This design was run with a modified .lib file in place of the original IHP SG13G2 PDK's. Gate delays, capacitances and power were changed (see the excerpt below), so these are not the results of the original IHP SG13G2. The PDK's .lef, .gds and wire RC files are unchanged.

<file path="config.mk">
export PLATFORM = ihp-sg13g2
export DESIGN_NAME = lsu_mem_master
export DESIGN_NICKNAME = d
export VERILOG_FILES = /design/src/rtl/lsu_mem_master.sv
export SDC_FILE = /design/constraint.sdc
export NUM_CORES = 1
export LEC_CHECK = 0
export BUFFER_PORTS_ARGS = -buffer_cell sg13g2_buf_2
export CAP_MARGIN = 20
export CORE_MARGIN = 35
export CORE_UTILIZATION = 52
export DETAILED_ROUTE_END_ITERATION = 10
export GPL_TIMING_DRIVEN = 0
export LIB_FILES = /design/modified/sg13g2_stdcell_typ_1p20V_25C.lib
export PLACE_DENSITY = 0.84
export SYNTH_ARGS = -nofsm -noshare
export SYNTH_HDL_FRONTEND = slang
export SYNTH_SLANG_ARGS = --single-unit
</file>
<file path="constraint.sdc">
create_clock -name clk -period 3.16 [get_ports clk]
set_input_delay 0.158 -clock clk [delete_from_list [all_inputs] [get_ports clk]]
set_output_delay 0.158 -clock clk [all_outputs]
set_load 0.005 [all_outputs]
</file>
<file path="src/rtl/lsu_mem_master.sv">
// Load/store initiator: checks each request for legality, alignment and range, then
// issues one single-cycle access to a byte-addressable memory and holds the response.
module lsu_mem_master #(
  parameter int unsigned ADDR_WIDTH = 32,
  parameter int unsigned DATA_WIDTH = 32,
  parameter int unsigned MEM_SIZE   = 1048576
) (
  input  logic                  clk,
  input  logic                  rst_n,
  input  logic                  req_valid,
  output logic                  req_ready,
  input  logic                  req_we,
  input  logic [2:0]            req_funct3,
  input  logic [ADDR_WIDTH-1:0] req_addr,
  input  logic [DATA_WIDTH-1:0] req_wdata,
  output logic                  resp_valid,
  input  logic                  resp_ready,
  output logic [DATA_WIDTH-1:0] resp_rdata,
  output logic                  resp_misaligned,
  output logic                  resp_illegal,
  output logic                  resp_fault,
  output logic                  mem_wr_en,
  output logic                  mem_rd_en,
  output logic [3:0]            mem_write_byte_enable,
  output logic [2:0]            mem_load_type,
  output logic [ADDR_WIDTH-1:0] mem_addr,
  output logic [DATA_WIDTH-1:0] mem_wr_data,
  input  logic [DATA_WIDTH-1:0] mem_rd_data
);

  localparam int unsigned AW1 = ADDR_WIDTH + 1;
  localparam logic [AW1-1:0] MEM_LIMIT = AW1'(MEM_SIZE);

  typedef enum logic [1:0] {
    IDLE   = 2'd0,
    ACCESS = 2'd1,
    RESP   = 2'd2
  } state_t;

  state_t state;

  logic           illegal_c;
  logic           misaligned_c;
  logic           fault_c;
  logic [1:0]     span_c;
  logic [AW1-1:0] last_c;
  logic [3:0]     be_c;

  // Request decode; extra address bit keeps the last-byte sum from wrapping.
  always_comb begin
    illegal_c    = 1'b0;
    misaligned_c = 1'b0;
    fault_c      = 1'b0;
    span_c       = 2'd0;
    be_c         = 4'b0001;
    case (req_funct3[1:0])
      2'b00:   begin span_c = 2'd0; be_c = 4'b0001; end
      2'b01:   begin span_c = 2'd1; be_c = 4'b0011; end
      default: begin span_c = 2'd3; be_c = 4'b1111; end
    endcase
    last_c = {1'b0, req_addr} + AW1'(span_c);
    if (req_we) illegal_c = (req_funct3 > 3'b010);
    else        illegal_c = (req_funct3 == 3'b011) || (req_funct3[2:1] == 2'b11);
    if (!illegal_c) begin
      misaligned_c = ((req_funct3[1:0] == 2'b01) && req_addr[0]) ||
                     ((req_funct3[1:0] == 2'b10) && (req_addr[1:0] != 2'b00));
      fault_c      = !misaligned_c && (last_c >= MEM_LIMIT);
    end
  end

  assign req_ready = (state == IDLE);

  // Control FSM with all memory and response outputs registered.
  always_ff @(posedge clk or negedge rst_n) begin
    if (!rst_n) begin
      state                 <= IDLE;
      resp_valid            <= 1'b0;
      resp_rdata            <= '0;
      resp_misaligned       <= 1'b0;
      resp_illegal          <= 1'b0;
      resp_fault            <= 1'b0;
      mem_wr_en             <= 1'b0;
      mem_rd_en             <= 1'b0;
      mem_write_byte_enable <= 4'b0000;
      mem_load_type         <= 3'b000;
      mem_addr              <= '0;
      mem_wr_data           <= '0;
    end else begin
      unique case (state)
        IDLE: begin
          if (req_valid) begin
            mem_addr        <= req_addr;
            mem_wr_data     <= req_wdata;
            mem_load_type   <= req_funct3;
            resp_rdata      <= '0;
            resp_illegal    <= illegal_c;
            resp_misaligned <= misaligned_c;
            resp_fault      <= fault_c;
            if (illegal_c || misaligned_c || fault_c) begin
              resp_valid <= 1'b1;
              state      <= RESP;
            end else begin
              mem_wr_en             <= req_we;
              mem_rd_en             <= !req_we;
              mem_write_byte_enable <= req_we ? be_c : 4'b0000;
              state                 <= ACCESS;
            end
          end
        end
        ACCESS: begin
          if (mem_rd_en) resp_rdata <= mem_rd_data;
          mem_wr_en             <= 1'b0;
          mem_rd_en             <= 1'b0;
          mem_write_byte_enable <= 4'b0000;
          resp_valid            <= 1'b1;
          state                 <= RESP;
        end
        RESP: begin
          if (resp_ready) begin
            resp_valid <= 1'b0;
            state      <= IDLE;
          end
        end
        default: state <= IDLE;
      endcase
    end
  end

endmodule

</file>
<file path="ihp-sg13g2_excerpts/config.mk">
# Some lines of ihp-sg13g2/config.mk
# A value set with ?= is a default, which the design's own settings replace.
export DONT_USE_CELLS += \
sg13g2_lgcp_1 \
sg13g2_sighold \
sg13g2_slgcp_1 \
sg13g2_dfrbp_2
export MIN_ROUTING_LAYER    ?= Metal2
export MAX_ROUTING_LAYER    ?= Metal5
</file>
<file path="ihp-sg13g2_excerpts/tech.lef">
# Some lines of ihp-sg13g2/lef/sg13g2_tech.lef
LAYER Metal1
  TYPE ROUTING ;
  DIRECTION HORIZONTAL ;
  PITCH 0.42 ;
  WIDTH 0.16 ;
END Metal1
LAYER Metal2
  TYPE ROUTING ;
  DIRECTION VERTICAL ;
  PITCH 0.48 ;
  WIDTH 0.20 ;
END Metal2
LAYER Metal3
  TYPE ROUTING ;
  DIRECTION HORIZONTAL ;
  PITCH 0.42 ;
  WIDTH 0.20 ;
END Metal3
LAYER Metal4
  TYPE ROUTING ;
  DIRECTION VERTICAL ;
  PITCH 0.48 ;
  WIDTH 0.20 ;
END Metal4
LAYER Metal5
  TYPE ROUTING ;
  DIRECTION HORIZONTAL ;
  PITCH 0.42 ;
  WIDTH 0.20 ;
END Metal5
# Some lines of ihp-sg13g2/lef/sg13g2_stdcell.lef
SITE CoreSite
  CLASS CORE ;
  SIZE 0.48 BY 3.78 ;
END CoreSite
</file>
<file path="ihp-sg13g2_excerpts/setRC.tcl">
# Some lines of ihp-sg13g2/setRC.tcl
# Resistance in kohm and capacitance in pF, per um of wire. Final timing uses extracted values instead.
set_layer_rc -layer Metal2 -resistance 2.53519E-03 -capacitance 1.69121E-04
set_layer_rc -layer Metal3 -resistance 1.54329E-03 -capacitance 1.82832E-04
set_layer_rc -layer Metal4 -resistance 6.31424E-04 -capacitance 1.66454E-04
set_layer_rc -layer Metal5 -resistance 6.84051E-04 -capacitance 8.57431E-05
set_wire_rc -signal -resistance 2.07259E-03 -capacitance 1.73072E-04
set_wire_rc -clock -resistance 2.48603E-03 -capacitance 1.44812E-04
</file>
<file path="ihp-sg13g2_excerpts/modified/cells.lib">
/* modified .lib: these are not the original PDK's values */
/* Excerpt of the modified library that the flow read. Cells: for some kinds of gate, the type with
   the most total area after synthesis (run 1). Some cells of the worst setup path after layout (run
   1) are included. Delay tables are given for some arcs of that path, cut to the rows and columns
   near its slews and loads. Of an arc's conditions, only those that set its delay on the path are
   kept. Further tables are examples, with their first few index points only. Other cells,
   attributes and tables are omitted. */
/* /design/modified/sg13g2_stdcell_typ_1p20V_25C.lib (modified) */
library (sg13g2_stdcell_typ_1p20V_25C) {
  delay_model : table_lookup;
  capacitive_load_unit (1,pf);
  leakage_power_unit : "1pW";
  time_unit : "1ns";
  voltage_unit : "1V";
  nom_voltage : 1.2;
  power_lut_template (POWER_7x7ds1) {
    variable_1 : input_transition_time;
    variable_2 : total_output_net_capacitance;
  }
  lu_table_template (TIMING_DELAY_7x7ds1) {
    variable_1 : input_net_transition;
    variable_2 : total_output_net_capacitance;
  }
  power_lut_template (passive_POWER_7x1ds1) {
    variable_1 : input_transition_time;
  }
  cell (sg13g2_a21o_1) {
    area : 12.7008;
    cell_leakage_power : 77.565;
    pin (X) {
      direction : "output";
      function : "((A1*A2)+B1)";
      max_capacitance : 0.3;
    }
    pin (A1) {
      direction : "input";
      capacitance : 0.0026904;
    }
    pin (A2) {
      direction : "input";
      capacitance : 0.00277927;
    }
    pin (B1) {
      direction : "input";
      capacitance : 0.00260531;
    }
  }
  cell (sg13g2_a221oi_1) {
    area : 14.5152;
    pin (Y) {
      direction : "output";
      function : "!((A1*A2)+(B1*B2)+C1)";
      max_capacitance : 0.3;
      timing () {
        related_pin : "A2";
        timing_sense : negative_unate;
        timing_type : combinational;
        when : "(A1 * B1 * !B2 * !C1)";
        cell_rise (TIMING_DELAY_7x7ds1) {
          index_1 ("0.0186, 0.0966, 0.174");
          index_2 ("0.001, 0.0234");
          values ( \
            "0.134042, 0.359655", \
            "0.168243, 0.395277", \
            "0.191478, 0.421741" \
          );
        }
      }
    }
    pin (A1) {
      direction : "input";
      capacitance : 0.00293688;
    }
    pin (A2) {
      direction : "input";
      capacitance : 0.00297245;
    }
    pin (B1) {
      direction : "input";
      capacitance : 0.00289528;
    }
    pin (B2) {
      direction : "input";
      capacitance : 0.00299038;
    }
    pin (C1) {
      direction : "input";
      capacitance : 0.00282734;
    }
  }
  cell (sg13g2_and4_1) {
    area : 14.5152;
    cell_leakage_power : 60.7636;
    pin (X) {
      direction : "output";
      function : "(A*B*C*D)";
      max_capacitance : 0.3;
      timing () {
        related_pin : "A";
        timing_sense : positive_unate;
        timing_type : combinational;
        cell_rise (TIMING_DELAY_7x7ds1) {
          index_1 ("0.0186, 0.0966, 0.174");
          index_2 ("0.001, 0.0234, 0.039");
          values ( \
            "0.0819238, 0.141588, 0.174397", \
            "0.103579, 0.163737, 0.196488", \
            "0.121266, 0.182084, 0.215053" \
          );
        }
      }
    }
    pin (A) {
      direction : "input";
      capacitance : 0.00218019;
    }
    pin (B) {
      direction : "input";
      capacitance : 0.00229613;
    }
    pin (C) {
      direction : "input";
      capacitance : 0.00229189;
    }
    pin (D) {
      direction : "input";
      capacitance : 0.00229922;
    }
  }
  cell (sg13g2_buf_1) {
    area : 7.2576;
    cell_leakage_power : 52.9522;
    pin (X) {
      direction : "output";
      function : "A";
      max_capacitance : 0.3;
    }
    pin (A) {
      direction : "input";
      capacitance : 0.00212759;
    }
  }
  cell (sg13g2_dfrbpq_1) {
    area : 48.9888;
    cell_leakage_power : 260.363;
    pin (Q) {
      direction : "output";
      function : "IQ";
      max_capacitance : 0.3;
      timing () {
        related_pin : "CLK";
        timing_sense : non_unate;
        timing_type : rising_edge;
        cell_rise (TIMING_DELAY_7x7ds1) {
          index_1 ("0.0186, 0.0966");
          index_2 ("0.001, 0.0234, 0.039");
          values ( \
            "0.115671, 0.163951, 0.196005", \
            "0.143473, 0.192179, 0.224319" \
          );
        }
      }
    }
    pin (CLK) {
      direction : "input";
      capacitance : 0.00191108;
      internal_power () {
        rise_power (passive_POWER_7x1ds1) {
          index_1 ("0.0186, 0.0966");
          values ( \
            "0.0100526, 0.00970106" \
          );
        }
      }
    }
    pin (D) {
      direction : "input";
      capacitance : 0.000979538;
    }
    pin (RESET_B) {
      direction : "input";
      capacitance : 0.0035098;
    }
    ff (IQ,IQN) {
      clear : "RESET_B'";
      clocked_on : "CLK";
      next_state : "D";
    }
  }
  cell (sg13g2_dlygate4sd3_1) {
    area : 16.3296;
    pin (X) {
      direction : "output";
      function : "A";
      max_capacitance : 0.3;
      timing () {
        related_pin : "A";
        timing_sense : positive_unate;
        timing_type : combinational;
        cell_rise (TIMING_DELAY_7x7ds1) {
          index_1 ("0.0186, 0.0966, 0.174");
          index_2 ("0.001, 0.0234");
          values ( \
            "0.427863, 0.524464", \
            "0.47823, 0.574878", \
            "0.515436, 0.611981" \
          );
        }
      }
    }
    pin (A) {
      direction : "input";
      capacitance : 0.00141165;
    }
  }
  cell (sg13g2_inv_1) {
    area : 5.4432;
    cell_leakage_power : 44.7323;
    pin (Y) {
      direction : "output";
      function : "!(A)";
      max_capacitance : 0.3;
      timing () {
        related_pin : "A";
        timing_sense : negative_unate;
        timing_type : combinational;
        cell_rise (TIMING_DELAY_7x7ds1) {
          index_1 ("0.0186, 0.0966, 0.174");
          index_2 ("0.001, 0.0234, 0.039");
          values ( \
            "0.013984, 0.0577299, 0.0871332", \
            "0.0270867, 0.0866177, 0.117193", \
            "0.0336323, 0.1095, 0.143641" \
          );
        }
      }
    }
    pin (A) {
      direction : "input";
      capacitance : 0.00246601;
    }
  }
  cell (sg13g2_mux2_1) {
    area : 18.144;
    cell_leakage_power : 167.511;
    pin (X) {
      direction : "output";
      function : "(!S*A0)+(S*A1)";
      max_capacitance : 0.3;
      timing () {
        related_pin : "A0";
        timing_sense : positive_unate;
        timing_type : combinational;
        cell_rise (TIMING_DELAY_7x7ds1) {
          index_1 ("0.0186, 0.0966");
          index_2 ("0.001, 0.0234");
          values ( \
            "0.0583219, 0.110455", \
            "0.0845385, 0.136917" \
          );
        }
      }
      internal_power () {
        related_pin : "S";
        rise_power (POWER_7x7ds1) {
          index_1 ("0.0186, 0.0966");
          index_2 ("0.001, 0.0234");
          values ( \
            "0.0132521, 0.0138078", \
            "0.0131187, 0.0136462" \
          );
        }
      }
    }
    pin (A0) {
      direction : "input";
      capacitance : 0.00211322;
    }
    pin (A1) {
      direction : "input";
      capacitance : 0.0021923;
    }
    pin (S) {
      direction : "input";
      capacitance : 0.00383824;
    }
  }
  cell (sg13g2_nand2_1) {
    area : 7.2576;
    cell_leakage_power : 37.373;
    pin (Y) {
      direction : "output";
      function : "!(A*B)";
      max_capacitance : 0.3;
      internal_power () {
        related_pin : "B";
        rise_power (POWER_7x7ds1) {
          index_1 ("0.0186, 0.0966, 0.174");
          index_2 ("0.001, 0.0234");
          values ( \
            "0.00281968, 0.00303295", \
            "0.00259917, 0.00283617", \
            "0.00276733, 0.00274703" \
          );
        }
      }
    }
    pin (A) {
      direction : "input";
      capacitance : 0.00204901;
    }
    pin (B) {
      direction : "input";
      capacitance : 0.00211447;
    }
  }
  cell (sg13g2_nand4_1) {
    area : 10.8864;
    pin (Y) {
      direction : "output";
      function : "!(A*B*C*D)";
      max_capacitance : 0.3;
      timing () {
        related_pin : "A";
        timing_sense : negative_unate;
        timing_type : combinational;
        cell_fall (TIMING_DELAY_7x7ds1) {
          index_1 ("0.0186, 0.0966");
          index_2 ("0.001, 0.0234");
          values ( \
            "0.0565708, 0.233848", \
            "0.082451, 0.266806" \
          );
        }
      }
    }
    pin (A) {
      direction : "input";
      capacitance : 0.00203843;
    }
    pin (B) {
      direction : "input";
      capacitance : 0.00213734;
    }
    pin (C) {
      direction : "input";
      capacitance : 0.00215064;
    }
    pin (D) {
      direction : "input";
      capacitance : 0.00212953;
    }
  }
  cell (sg13g2_nor2_1) {
    area : 7.2576;
    cell_leakage_power : 34.8279;
    pin (Y) {
      direction : "output";
      function : "!(A+B)";
      max_capacitance : 0.3;
    }
    pin (A) {
      direction : "input";
      capacitance : 0.00212848;
    }
    pin (B) {
      direction : "input";
      capacitance : 0.00204334;
    }
  }
  cell (sg13g2_nor3_2) {
    area : 16.3296;
    pin (Y) {
      direction : "output";
      function : "!(A+B+C)";
      max_capacitance : 0.6;
      timing () {
        related_pin : "A";
        timing_sense : negative_unate;
        timing_type : combinational;
        cell_rise (TIMING_DELAY_7x7ds1) {
          index_1 ("0.0966, 0.174");
          index_2 ("0.001, 0.0468");
          values ( \
            "0.12146, 0.386395", \
            "0.140512, 0.414218" \
          );
        }
      }
    }
    pin (A) {
      direction : "input";
      capacitance : 0.00403178;
    }
    pin (B) {
      direction : "input";
      capacitance : 0.00402626;
    }
    pin (C) {
      direction : "input";
      capacitance : 0.00390029;
    }
  }
  cell (sg13g2_o21ai_1) {
    area : 9.072;
    cell_leakage_power : 98.7792;
    pin (Y) {
      direction : "output";
      function : "!((A1+A2)*B1)";
      max_capacitance : 0.3;
      timing () {
        related_pin : "A1";
        timing_sense : negative_unate;
        timing_type : combinational;
        cell_rise (TIMING_DELAY_7x7ds1) {
          index_1 ("0.0966, 0.174, 0.3294");
          index_2 ("0.001, 0.0234, 0.039");
          values ( \
            "0.100116, 0.268834, 0.381856", \
            "0.119578, 0.297953, 0.411389", \
            "0.147189, 0.351247, 0.469446" \
          );
        }
      }
    }
    pin (A1) {
      direction : "input";
      capacitance : 0.00276467;
    }
    pin (A2) {
      direction : "input";
      capacitance : 0.00273929;
    }
    pin (B1) {
      direction : "input";
      capacitance : 0.0026319;
    }
  }
  cell (sg13g2_or2_1) {
    area : 9.072;
    cell_leakage_power : 64.3412;
    pin (X) {
      direction : "output";
      function : "(A+B)";
      max_capacitance : 0.3;
      timing () {
        related_pin : "A";
        timing_sense : positive_unate;
        timing_type : combinational;
        cell_rise (TIMING_DELAY_7x7ds1) {
          index_1 ("0.0186, 0.0966, 0.174");
          index_2 ("0.001, 0.0234");
          values ( \
            "0.072713, 0.15782", \
            "0.120654, 0.206436", \
            "0.151571, 0.238475" \
          );
        }
      }
    }
    pin (A) {
      direction : "input";
      capacitance : 0.00207375;
    }
    pin (B) {
      direction : "input";
      capacitance : 0.00192958;
    }
  }
  cell (sg13g2_xor2_1) {
    area : 14.5152;
    cell_leakage_power : 77.6231;
    pin (X) {
      direction : "output";
      function : "(A^B)";
      max_capacitance : 0.3;
      timing () {
        related_pin : "A";
        timing_sense : non_unate;
        timing_type : combinational;
        cell_rise (TIMING_DELAY_7x7ds1) {
          index_1 ("0.0186, 0.0966, 0.174");
          index_2 ("0.001, 0.0234, 0.039");
          values ( \
            "0.0616625, 0.2002, 0.295085", \
            "0.0917066, 0.234955, 0.330148", \
            "0.110093, 0.264212, 0.360201" \
          );
        }
      }
    }
    pin (A) {
      direction : "input";
      capacitance : 0.00471112;
    }
    pin (B) {
      direction : "input";
      capacitance : 0.0042112;
    }
  }
}
</file>
(results with the modified .lib)
* Word level (Yosys, flattened, before mapping)
Cells that the tools add are included.
** Word-level totals
- Bits in latches :: 0
- Memory bits (read-only) :: 0
- Input bits :: 104
- Register bits :: 111
- Memories :: 0
- Logic and storage cells :: 71
- Memory bits (writable) :: 0
- Output and inout bits :: 110
** Cells by class
- Add/sub/neg operators :: 1
- Shift operators :: 0
- Equal/unequal tests :: 11
- $lt $le $gt $ge :: 2
- Reductions and logical operators :: 19
- Divide/modulo/power cells :: 0
- $mul :: 0
- Bitwise operators :: 0
- Muxes and demuxes :: 26
** Operators by type and width (count)
- $mux W32 :: 2
- $pmux W32 S2 :: 1
- $add A32 B2 Y33 :: 1
- $ge A33 B21 Y1 const B :: 1
- $pmux W4 S2 :: 2
- $mux W4 :: 3
- $mux W1 :: 10
- $ne A2 B2 Y1 const B :: 4
- $eq A2 B2 Y1 const B :: 3
- $mux W2 :: 3
- $pmux W2 S3 :: 1
- $reduce_and A3 Y1 :: 2
- $eq A2 B1 Y1 const B :: 2
- $logic_not A2 Y1 :: 2
- $logic_or A1 B1 Y1 :: 4
- $pmux W1 S2 :: 2
- $pmux W2 S2 :: 1
- $reduce_and A2 Y1 :: 2
- $reduce_and A4 Y1 :: 1
- $reduce_bool A2 Y1 :: 2
- $eq A3 B2 Y1 const B :: 1
- $gt A3 B2 Y1 const B :: 1
- $logic_and A1 B1 Y1 :: 3
- $pmux W1 S3 :: 1
- 3 further kinds :: 4

* Depth between registers and ports, before layout
Gate-level depths: netlist (run 1).
- Depth in word-level cells :: 10
- Depth in mapped cells :: 7
- Depth with buffers taken out :: 6

* Least setup slack after synthesis (run 1)
No wires, ideal clock.
- Path kind :: input port to flip-flop
- Start point :: input req_addr[23]
- End point :: register mem_write_byte_enable[1]
- Required time :: 3.072 ns
- Slack :: 1.964 ns
- Path buffers :: 0
- Arrival :: 1.109 ns
- Stages on the path :: 6
- Library setup time :: 0.088 ns
- Path through :: nand4_1 -> nor4_1 -> and4_1 -> a221oi_1 -> nor4_2 -> mux2_1
** Between the ends
- Longest elaborated chain between the ends :: 7
** RTL lines
- start: declaration :: RTL line 14 : input logic [ADDR_WIDTH-1:0] req_addr,
- $add A32 B2 Y33 :: RTL line 61 : last_c = {1'b0, req_addr} + AW1'(span_c);
- $ge A33 B21 Y1 :: RTL line 67 : fault_c = !misaligned_c && (last_c >= MEM_LIMIT);
- $logic_and A1 B1 Y1 :: RTL line 67
- $mux W1 :: RTL line 64 : if (!illegal_c) begin
- $logic_or A1 B1 Y1 :: RTL line 99 : if (illegal_c || misaligned_c || fault_c) begin
- $ne A2 B2 Y1 (no line)
- $reduce_and A3 Y1 (no line)
- end signal: assignment :: RTL line 105 : mem_write_byte_enable <= req_we ? be_c : 4'b0000;
- end: declaration :: RTL line 24 : output logic [3:0] mem_write_byte_enable,
Every way passes these cells.
A chain may end at the register's enable or synchronous reset.

* Final worst setup path (run 1)
- Start point :: input req_addr[6]
- End point :: register state[1]
** Between the ends
- Longest elaborated chain between the ends :: 8
** RTL lines
- $add A32 B2 Y33 :: RTL line 61
- $ge A33 B21 Y1 :: RTL line 67
- $logic_and A1 B1 Y1 :: RTL line 67
- $mux W1 :: RTL line 64
- $logic_or A1 B1 Y1 :: RTL line 99
- $mux W2 :: RTL line 99
- $mux W2 :: RTL line 91 : if (req_valid) begin
- $pmux W2 S3 :: RTL line 89 : unique case (state)
- end signal: assignment :: RTL line 101 : state <= RESP;
- end signal: assignment :: RTL line 106 : state <= ACCESS;
- end signal: assignment :: RTL line 116 : state <= RESP;
- end: declaration :: RTL line 40 : state_t state;
Every way passes these cells. The select of a mux whose other input is x is not followed.

* Cells and area after synthesis (run 1), for the excerpt's cell types
** Instances and area
- dfrbpq_1 :: count 109, total area 5339.8 um^2
- mux2_1 :: count 70, total area 1270.1 um^2
- nand2_1 :: count 77, total area 558.8 um^2
- o21ai_1 :: count 41, total area 372.0 um^2
- buf_1 :: count 21, total area 152.4 um^2
- nand4_1 :: count 9, total area 98.0 um^2
- nor2_1 :: count 9, total area 65.3 um^2
- nor3_2 :: count 3, total area 49.0 um^2
- a21o_1 :: count 3, total area 38.1 um^2
- a221oi_1 :: count 2, total area 29.0 um^2
- and4_1 :: count 2, total area 29.0 um^2
- inv_1 :: count 4, total area 21.8 um^2
- or2_1 :: count 2, total area 18.1 um^2
- xor2_1 :: count 1, total area 14.5 um^2
- other types (13) :: count 24, total area 255.8 um^2
- all cells :: count 377, total area 8311.7 um^2

* Cell delays on the worst setup path of the routed design (run 1)
Loads are pin plus wire capacitance. Wire resistance can move a delay away from a plain table lookup.
** Start of the path
- Path kind :: input port to flip-flop
- Input arrival :: 0.1580 ns
** Arc by arc
- dlygate4sd3_1 :: timing arc A to X, edges rise to rise, wire delay to the input 0.0001 ns, slew at the input 0.0002 ns, load 0.0128 pF, arc delay 0.4666 ns, output arrival 0.6247 ns
- buf_2 :: timing arc A to X, edges rise to rise, wire delay to the input 0.0003 ns, slew at the input 0.0874 ns, load 0.0177 pF, arc delay 0.1424 ns, output arrival 0.7674 ns
- nand4_1 :: timing arc A to Y, edges rise to fall, wire delay to the input 0.0006 ns, slew at the input 0.0597 ns, load 0.0079 pF, arc delay 0.1259 ns, output arrival 0.8939 ns
- nor3_2 :: timing arc A to Y, edges fall to rise, wire delay to the input 0.0001 ns, slew at the input 0.1214 ns, load 0.0201 pF, arc delay 0.2388 ns, output arrival 1.1329 ns
- nand4_1 :: timing arc C to Y, edges rise to fall, wire delay to the input 0.0006 ns, slew at the input 0.2110 ns, load 0.0098 pF, arc delay 0.2038 ns, output arrival 1.3372 ns
- a221oi_1 :: timing arc A2 to Y, edges fall to rise, wire delay to the input 0.0002 ns, slew at the input 0.1499 ns, load 0.0166 pF, arc delay 0.3433 ns, output arrival 1.6808 ns
- nor3_2 :: timing arc A to Y, edges rise to fall, wire delay to the input 0.0003 ns, slew at the input 0.2999 ns, load 0.0130 pF, arc delay 0.1595 ns, output arrival 1.8406 ns
- o21ai_1 :: timing arc A1 to Y, edges fall to rise, wire delay to the input 0.0002 ns, slew at the input 0.1067 ns, load 0.0034 pF, arc delay 0.1211 ns, output arrival 1.9619 ns
- dlygate4sd3_1 :: timing arc A to X, edges rise to rise, wire delay to the input 0.0000 ns, slew at the input 0.0800 ns, load 0.0025 pF, arc delay 0.4740 ns, output arrival 2.4358 ns
** End of the path
- Arrival :: 2.4359 ns
- Required time :: 3.4806 ns
- Slack :: 1.0447 ns

(results with the modified .lib)
==> results of run 1 <==
==> layout make-up <==
| type | count | area [um^2] | share of cell area (%) |
|---|---|---|---|
| inverter | 4 | 21.77 | 0.1729 |
| multi-input combinational | 243 | 2798 | 22.22 |
| timing repair buffer | 353 | 3865 | 30.70 |
| clock buffer | 20 | 413.7 | 3.286 |
| sequential | 109 | 5340 | 42.41 |
| buffer | 21 | 152.4 | 1.211 |
==> path summary, 6_finish.rpt <==
kind	slack, ps	cells past startpoint	end
setup / recovery	1040	9	state[1]
min in group asynchronous	280	3	mem_write_byte_enable[2]
hold / removal	30	4	resp_valid
max in group asynchronous	2310	5	mem_wr_data[14]
hold reg to reg	220	2	resp_rdata[31]
setup reg to reg	1440	11	resp_rdata[11]
==> metrics by stage <==
stage | instances | power (mW) | instance area (um^2)
detailed placement | 629 | 2.946 | 10530
global placement | 590 | 2.902 | 10240
finish | 750 | 3.843 | 12590
global route | 750 | 3.975 | 12590
CTS | 750 | 3.841 | 12590
floorplan | 377 | 2.454 | 8312
==> worst max-delay path, cell delays in order <==
cell and delay, ps:
dlygate4sd3_1 470, buf_2 140, nand4_1 130, nor3_2 240, nand4_1 200, a221oi_1 340
nor3_2 160, o21ai_1 120, dlygate4sd3_1 470
==> routing by layer <==
layer	GRT usage, %	vias up
Metal1	-	2133
Metal2	23.80	2111
Metal3	13.74	189
Metal4	0.1106	2
Metal5	0	-
==> state kept, by name, indices dropped and copies added, names as in the netlist <==
register	count
mem_addr	32
mem_rd_en	1
resp_misaligned	1
mem_wr_data	32
resp_rdata	32
mem_write_byte_enable	3
state	2
resp_valid	1
resp_fault	1
resp_illegal	1
mem_load_type	3
==> repair_timing <==
| action | 4_1_cts | 5_1_grt |
|---|---|---|
| hold buffers | 101 | 0 |
| setup buffers | 0 | 0 |
| endpoints found under the setup margin | 0 | 0 |
| hold endpoints to repair | 100 | 0 |
==> logic make-up (layout without fill, tap and decap cells) <==
group,after synthesis,after routing,synth area share (%)
compound gates,48,48,5.522
xor+xnor,1,1,0.1746
simple gates,123,123,12.44
flops,109,109,64.24
buf+inv,25,398,2.096
mux,71,71,15.52
==> cell usage after synthesis <==
| master | count |
|---|---|
| nor2_1 | 9 |
| a21o_1 | 3 |
| nand2_1 | 77 |
| nand2b_1 | 2 |
| nor3_2 | 3 |
| o21ai_1 | 41 |
| dfrbpq_1 | 109 |
| a221oi_1 | 2 |
| xor2_1 | 1 |
| and4_1 | 2 |
| mux2_2 | 1 |
| mux2_1 | 70 |
| nand4_1 | 9 |
| or2_1 | 2 |
| nor4_1 | 3 |
| and2_1 | 1 |
| a22oi_1 | 1 |
| and3_1 | 1 |
| a21oi_1 | 1 |
| or2_2 | 1 |
| nor2_2 | 1 |
| nor4_2 | 1 |
| nand3_1 | 2 |
| nor2b_1 | 6 |
| inv_1 | 4 |
| buf_1 | 21 |
| nor3_1 | 3 |
==> report_power, final <==
group | switching [mW] | total, mW | internal [mW]
registers | 0.103 | 2.16 | 2.05
clock network | 0.270 | 0.799 | 0.528
logic | 0.285 | 0.887 | 0.602
==> impl_metrics.csv, run 1 <==
group,metric,value,unit
cells_and_area,final_common_cell,"buf_2",
clock_network,cts_resized,0,
placed_design,gp_congestion,0.5925,
sta,grt_setup_unrepaired,"false",
cells_and_area,layout-drive-gt1-share,31.60,%
global_routing,antenna_found_initial,0,
sta,hold_viol,0,
setup_path,cp.arrival,2440,ps
die,design.portCount,214,
clock_network,tritoncts,"built",
sta,whs,25.09,ps
logic_synthesis,yosys.area.top_type,"dfrbpq_1",
logic_synthesis,synth_area,8312,um^2
logic_synthesis,synthesis.nets,481,
detailed_routing,avgRoutedWirePerCell,36.77,um
sta,maxSlewHeadroom,87.09,%
setup_path,required,3480,ps
global_routing,grt_use_total,9.156,%
detailed_routing,drt-metal2-wl,14.84,mm
clock_network,root_buffer,"buf_4",
logic_synthesis,yosysWarnings,1,
detailed_routing,dr.pass1.iters,5,
die,initial_utilization,54.43,%
setup_path,cp-start-kind,"input pin",
logic_synthesis,yosysTopAreaCellShare,64.24,%
hold_path,worstHoldStart,"resp_ready",
sta,finalCritPeriodShare,66.94,%
clock_network,cts.path.max_buffers,2,
setup_path,worstSetupEndpointType,"flop",
sta,skew,8.860,ps
hold_path,hold_path_class,"in2reg",
clock_network,cts.clk_slew.worst_paths,40,ps
cells_and_area,final_util,82.45,%
sta,final_max_slew_viol_count,0,
status,outcome,"finished with violations",
setup_path,r2r-start,"state[1]",
detailed_routing,vias_per_cell,5.913,
power_and_ir_drop,p_per_area,305.2,nW/um^2
sta,worst_slack,1045,ps
logic_synthesis,synthTopCellsByArea,"dfrbpq_1 64%, mux2_1 15%, nand2_1 6.7%",
global_routing,grt.overflow.total,0,
setup_path,crit_type,"in2reg",
logic_synthesis,synth-seq-cells,109,
sta,tightest_slew,323.8,ps
setup_path,startpoint,"req_addr[6]",
placed_design,dpl.hpwl,19.82,mm
sta,tns,0,ps
die,dieArea,38580,um^2
placed_design,place_ws,1437,ps
detailed_routing,routed-via-count,4435,
die,die_x,196.4,um
logic_synthesis,ys_seq_area_share,64.24,%
status,failed_checks,"fanout limit",
clock_network,cts_sinks,109,
clock_network,clock_latency,410,ps
placed_design,port_buffers,213,
die,fp-row-count,32,
cells_and_area,diodes,0,
global_routing,grt_pass1_vias,4559,
logic_synthesis,synth_cell_types,27,
power_and_ir_drop,peakVddDrop,8.884,mV
detailed_routing,drc,0,
detailed_routing,metal4WireLength,1.228,mm
detailed_routing,drt_wl_total,27.58,mm
die,n_tap_cell,0,
detailed_routing,final_antenna_net_count,0,
power_and_ir_drop,p_leak,171.0,nW
cells_and_area,nets,853,
die,core_area,15270,um^2
sta,finalSetupViolations,0,
cells_and_area,nFillCells,476,
clock_network,numCtsBuffers,17,
cells_and_area,syn2layout_area_growth,51.47,%
sta,fin_crit,2115,ps
detailed_routing,drt_iter0_markers,370,
global_routing,grt_first_pass_wirelength,38.93,mm
logic_synthesis,synth_cells,377,
detailed_routing,route.metal3.wl,11.51,mm
setup_path,crit_fanout,3,
job,cap_violations,0,
clock_network,htree_levels,4,
cells_and_area,final_cell_mix,"213 x buf_2, 109 x dfrbpq_1, 101 x dlygate4sd3_1",
sta,clock.fmax,472.8,MHz
sta,fanout_violations,1,
global_routing,grt_max_degree,17,
logic_synthesis,avgSynthCellArea,22.05,um^2
die,die_y,196.4,um
(Power assumes the default switching activity.)
==> inputs of run 2 (changes only) <==
- CORE_UTILIZATION: 52 -> 44
- PLACE_DENSITY: 0.84 -> 0.75
- clock period: 3.16 -> 1.9 ns (I/O delays scaled with it)
(results with the modified .lib)
==> run 2 against run 1 <==
- the flow still finishes with violations (fanout limit)
- combinational power up 66%
- clock-buffer cell count unchanged
- worst hold slack better by 110 ps
- clock power up 66%
- register-to-register slack worse by 1300 ps
- critical path depth unchanged
- power up 66%
- wire length down 2.3%
- setup slack worse by 1000 ps
- first-iteration DRC count down 43%
- via count down 4.3%
- core utilization down 13 points
- critical path type unchanged
- largest cell class unchanged
==> impl_metrics.csv, run 2 (same netlist as run 1, synthesis figures left out) <==
group,metric,value,unit
status,outcome,"finished with violations",
status,failed_checks,"fanout limit",
setup_path,cp.depth,9,
power_and_ir_drop,p_per_area,504.6,nW/um^2
setup_path,cp.arrival,2180,ps
detailed_routing,vias_per_cell,5.630,
power_and_ir_drop,p_leak,276.6,nW
global_routing,grt_max_degree,17,
hold_path,hold_path_class,"in2async",
global_routing,grt_pass1_vias,4639,
placed_design,gp_congestion,0.6033,
detailed_routing,drc,0,
detailed_routing,final_antenna_net_count,0,
global_routing,grt_use_total,8.133,%
cells_and_area,syn2layout_area_growth,52.24,%
setup_path,r2r-start,"state[1]",
setup_path,worstPathCellList,"dlygate4sd3_1 -> buf_2 -> nand4_1 -> nor3_2 -> nand4_1 -> a221oi_1 -> nor3_2 -> o21ai_1 -> dlygate4sd3_1",
cells_and_area,diodes,0,
placed_design,dpl.hpwl,20.14,mm
detailed_routing,routed-via-count,4245,
die,design.portCount,214,
setup_path,r2r_slack,180,ps
sta,finalCritPeriodShare,97.86,%
die,n_tap_cell,0,
placed_design,port_buffers,213,
setup_path,r2r-end,"resp_rdata[7]",
setup_path,cp_slowest_cell,"dlygate4sd3_1",
setup_path,path_buf_inv,3,
sta,final_max_slew_viol_count,0,
sta,maxSlewHeadroom,87.66,%
power_and_ir_drop,pwr-share-seq,56.1,%
sta,tns,0,ps
sta,fin_crit,1859,ps
detailed_routing,drt_wl_total,26.94,mm
die,initial_utilization,45.76,%
global_routing,grt.overflow.total,0,
cells_and_area,multiInputGateArea,2798,um^2
power_and_ir_drop,power.internal,5.303,mW
cells_and_area,final_common_cell,"buf_2",
power_and_ir_drop,power_frac_comb,23.0,%
placed_design,dpl_cell_area,10520,um^2
die,die_y,207.4,um
clock_network,cts.path.max_buffers,2,
setup_path,slowest_delay,480,ps
die,fp-row-count,35,
setup_path,startpoint,"req_addr[5]",
die,core_area,18160,um^2
cells_and_area,final_util,69.67,%
power_and_ir_drop,peakVddDrop,5.734,mV
global_routing,grt_first_pass_wirelength,37.71,mm
cells_and_area,reg_top3,"mem_addr: 32 flops, mem_wr_data: 32 flops, resp_rdata: 32 flops",
job,cap_violations,0,
detailed_routing,drt_iter0_markers,210,
placed_design,place_ws,109.3,ps
cells_and_area,nFillCells,780,
die,dieArea,43030,um^2
setup_path,crit_path_end,"state[1]",
cells_and_area,layout-drive-gt1-share,31.96,%
detailed_routing,drt-metal2-wl,14.60,mm
clock_network,numCtsBuffers,17,
sta,clock.fmax,537.8,MHz
clock_network,tritoncts,"built",
clock_network,cts_sinks,109,
cells_and_area,seq_area,5340,um^2
sta,hold_viol,0,
setup_path,critPathTopFamily,"buffers and inverters",
clock_network,root_buffer,"buf_4",
cells_and_area,fin_cells,754,
global_routing,antenna_found_initial,0,
sta,skew,6.046,ps
detailed_routing,avgRoutedWirePerCell,35.72,um
sta,fanout_violations,1,
power_and_ir_drop,p_switching,1.081,mW
placed_design,dp_cells,628,
setup_path,r2r_cells,11,
detailed_routing,route.metal3.wl,11.85,mm
detailed_routing,dr.pass1.iters,4,
setup_path,cp-start-kind,"input pin",
sta,finalSetupViolations,0,
clock_network,cts.clk_slew.worst_paths,40,ps
cells_and_area,nets,857,
sta,worst_slack,40.66,ps
setup_path,required,2220,ps
cells_and_area,fin_area,12650,um^2
clock_network,clock_latency,410,ps
clock_network,htree_levels,4,
cells_and_area,final_cell_mix,"217 x buf_2, 109 x dfrbpq_1, 104 x dlygate4sd3_1",
setup_path,worstSetupEndpointType,"flop",
power_and_ir_drop,p_clk_share,20.9,%
detailed_routing,metal4WireLength,471,um
setup_path,crit_fanout,3,
power_and_ir_drop,power_switching_share,16.94,%
sta,tightest_slew,309.3,ps
die,die_x,207.4,um
setup_path,crit_type,"in2reg",
[run 2: cell types whose count changed in the layout (fill, tap and decap cells not counted)]
cell / change
dlygate4sd3_1: +3
buf_1: -3
buf_2: +4
[run 2: layout make-up]
class / instances / share of cell area (%)
buffer: 21 / 1.204
clock buffer: 20 / 3.269
inverter: 4 / 0.1721
multi-input combinational: 243 / 22.11
sequential: 109 / 42.20
timing repair buffer: 357 / 31.04
[run 2: what timing repair did]
item                                   4_1_cts  5_1_grt
setup endpoints to repair                    0       29
setup buffers                                0        2
endpoints found under the hold margin      106        0
hold buffers                               104        0
resized for setup                            0        4
[run 2: power groups by stage]
| stage | combinational (mW) | clock, mW | sequential [mW] |
|---|---|---|---|
| 6_report | 1.47 | 1.33 | 3.58 |
| 5_1_grt | 1.58 | 1.44 | 3.61 |
| 4_1_cts | 1.47 | 1.36 | 3.57 |
| 3_5_place_dp | 1.30 | 0 | 3.60 |
| 3_3_place_gp | 1.24 | 0 | 3.60 |
| 2_1_floorplan | 0.491 | 0 | 3.59 |
[run 2: worst min path at each step]
stage | end | cells past startpoint
3_3_place_gp | resp_fault | 2
2_1_floorplan | mem_addr[0] | 0
3_5_place_dp | resp_rdata[5] | 2
4_1_cts | resp_rdata[3] | 2
6_report | resp_rdata[3] | 2
5_1_grt | resp_rdata[3] | 2
[run 2: metal layers]
metal / GRT usage (%) / share of wire (%)
Metal5: 0 / 0.048
Metal4: 0 / 1.7
Metal3: 12.85 / 44
Metal2: 20.47 / 54
[run 2: through the flow]
step | total power [mW] | hold WS (ps)
2_1_floorplan | 4.082 | 166.8
3_3_place_gp | 4.838 | 209.3
3_5_place_dp | 4.897 | 214.5
4_1_cts | 6.404 | 127.0
5_1_grt | 6.639 | 114.9
6_report | 6.385 | 137.7
==> inputs of run 3 (changes only) <==
- SETUP_SLACK_MARGIN: unset -> 0.2
(results with the modified .lib)
==> run 3 against run 2 <==
- the run still ends with fanout limit unresolved
- via count increased by 0.59%
- maximum frequency increased by 19%
- clock-buffer cell count unchanged
- critical endpoint is now resp_rdata[8]
- largest cell class unchanged
- wire length increased by 0.23%
- global-route usage about the same
- combinational power about the same
- cell count decreased by 0.40%
- register-to-register slack improved by 160 ps
- sequential power about the same
- first-iteration DRC count increased by 4.8%
==> impl_metrics.csv, run 3 (same netlist as run 1, synthesis figures left out) <==
group,metric,value,unit
detailed_routing,routed.top_layer,"Metal5",
placed_design,gp_congestion,0.6033,
placed_design,dpl.hpwl,20.14,mm
power_and_ir_drop,p_total,6.396,mW
die,fp-row-count,35,
sta,clock.fmax,642.0,MHz
cells_and_area,reg_top3,"mem_addr: 32 flops, mem_wr_data: 32 flops, resp_rdata: 32 flops",
cells_and_area,final_common_cell,"buf_2",
sta,fin_crit,1558,ps
global_routing,grt_first_pass_wirelength,37.82,mm
power_and_ir_drop,p_leak,278.2,nW
detailed_routing,drc,0,
sta,finalSetupViolations,0,
die,dieArea,43030,um^2
sta,tightest_slew,314.3,ps
power_and_ir_drop,p_per_area,505.6,nW/um^2
detailed_routing,metal4WireLength,331,um
sta,hold_viol,0,
detailed_routing,avgRoutedWirePerCell,35.95,um
global_routing,grt_max_degree,17,
cells_and_area,nets,854,
setup_path,cp.arrival,1870,ps
detailed_routing,dr.pass1.iters,4,
status,failed_checks,"fanout limit",
global_routing,grt_pass1_vias,4628,
setup_path,r2r-start,"state[1]",
clock_network,clock_latency,410,ps
global_routing,antenna_found_initial,0,
clock_network,cts_setup_buffers,0,
die,n_tap_cell,0,
clock_network,cts_sinks,109,
cells_and_area,layout-drive-gt1-share,33.02,%
die,design.portCount,214,
cells_and_area,syn2layout_area_growth,52.17,%
detailed_routing,vias_per_cell,5.686,
sta,grt_setup_unrepaired,"true",
clock_network,numCtsBuffers,17,
setup_path,cp-start-kind,"flop",
sta,final_max_slew_viol_count,0,
clock_network,cts.path.max_buffers,2,
sta,fanout_violations,1,
detailed_routing,drt_iter0_markers,220,
clock_network,tritoncts,"built",
setup_path,cp_slowest_cell,"buf_4",
cells_and_area,diodes,0,
setup_path,worstPathCellList,"buf_2 -> nor2b_1 -> buf_1 -> buf_2 -> a22oi_1 -> buf_1 -> buf_2 -> buf_1 -> buf_4 -> nand2_1 -> o21ai_1",
die,die_x,207.4,um
die,core_area,18160,um^2
die,initial_utilization,45.76,%
setup_path,path_buf_inv,7,
status,outcome,"finished with violations",
sta,maxSlewHeadroom,87.46,%
detailed_routing,routed-via-count,4270,
die,die_y,207.4,um
cells_and_area,final_cell_mix,"221 x buf_2, 109 x dfrbpq_1, 103 x dlygate4sd3_1",
setup_path,critPathTopFamily,"buffers and inverters",
setup_path,required,2210,ps
setup_path,r2r-end,"resp_rdata[8]",
detailed_routing,drt_wl_total,27.00,mm
setup_path,r2r_cells,11,
setup_path,crit_type,"reg2reg",
setup_path,r2r_slack,340,ps
detailed_routing,final_antenna_net_count,0,
sta,tns,0,ps
placed_design,port_buffers,213,
detailed_routing,drt-metal2-wl,14.71,mm
clock_network,root_buffer,"buf_4",
hold_path,hold_path_class,"in2async",
global_routing,grt_use_total,8.147,%
setup_path,crit_fanout,8,
cells_and_area,final_util,69.64,%
job,cap_violations,0,
power_and_ir_drop,peakVddDrop,6.059,mV
global_routing,grt.overflow.total,0,
detailed_routing,route.metal3.wl,11.95,mm
sta,whs,133.6,ps
sta,skew,6.304,ps
clock_network,cts.clk_slew.worst_paths,40,ps
setup_path,worstSetupEndpointType,"flop",
setup_path,slowest_delay,180,ps
clock_network,htree_levels,4,
sta,finalCritPeriodShare,81.98,%
run 3: cell types whose count changed in the layout (fill, tap and decap cells not counted):
cell,previous run,this run
nor2_1,9,8
buf_4,1,3
buf_1,60,52
dlygate4sd3_1,104,103
buf_2,217,221
nor2_2,1,2
run 3: layout make-up:
class                      count  area, um^2
clock buffer                  20       413.7
timing repair buffer         354        3919
buffer                        21       152.4
sequential                   109        5340
inverter                       4       21.77
multi-input combinational    243        2801
fill                         772        5514
run 3: worst max path at each step:
stage,startpoint,endpoint,slack (ps),cells past startpoint
final,state[1],resp_rdata[8],340,11
after floorplan,req_addr[23],mem_write_byte_enable[1],770,6
after global routing,state[1],resp_rdata[7],200,11
after CTS,state[1],resp_rdata[8],220,11
after detailed placement,state[1],resp_rdata[8],110,11
after global placement,rst_n,resp_rdata[11],420,1
run 3: per-layer routing:
| layer | global-route usage [%] | vias up |
|---|---|---|
| Metal1 | - | 2137 |
| Metal2 | 20.54 | 2075 |
| Metal3 | 12.84 | 56 |
| Metal4 | 0 | 2 |
| Metal5 | 0 | - |
run 3: where the power goes:
part           switching [mW]  internal (mW)
logic                   0.464           1.01
registers               0.167           3.42
clock network           0.460          0.879
total                    1.09           5.30
run 3: per-stage QoR:
stage               area, um^2  worst slack, ps  instances
floorplan                 8312            766.6        377
global placement         10240            417.3        590
detailed placement       10520            109.3        628
CTS                      12630            218.0        751
global route             12650            196.0        751
finish                   12650            342.3        751
run 3: what timing repair did:
| action | CTS | global route |
|---|---|---|
| pin swaps | 0 | 0 |
| endpoints found under the hold margin | 106 | 0 |
| hold buffers | 103 | 0 |
| setup endpoints to repair | 28 | 68 |
| gates resized for setup | 7 | 6 |
| gates cloned | 0 | 0 |
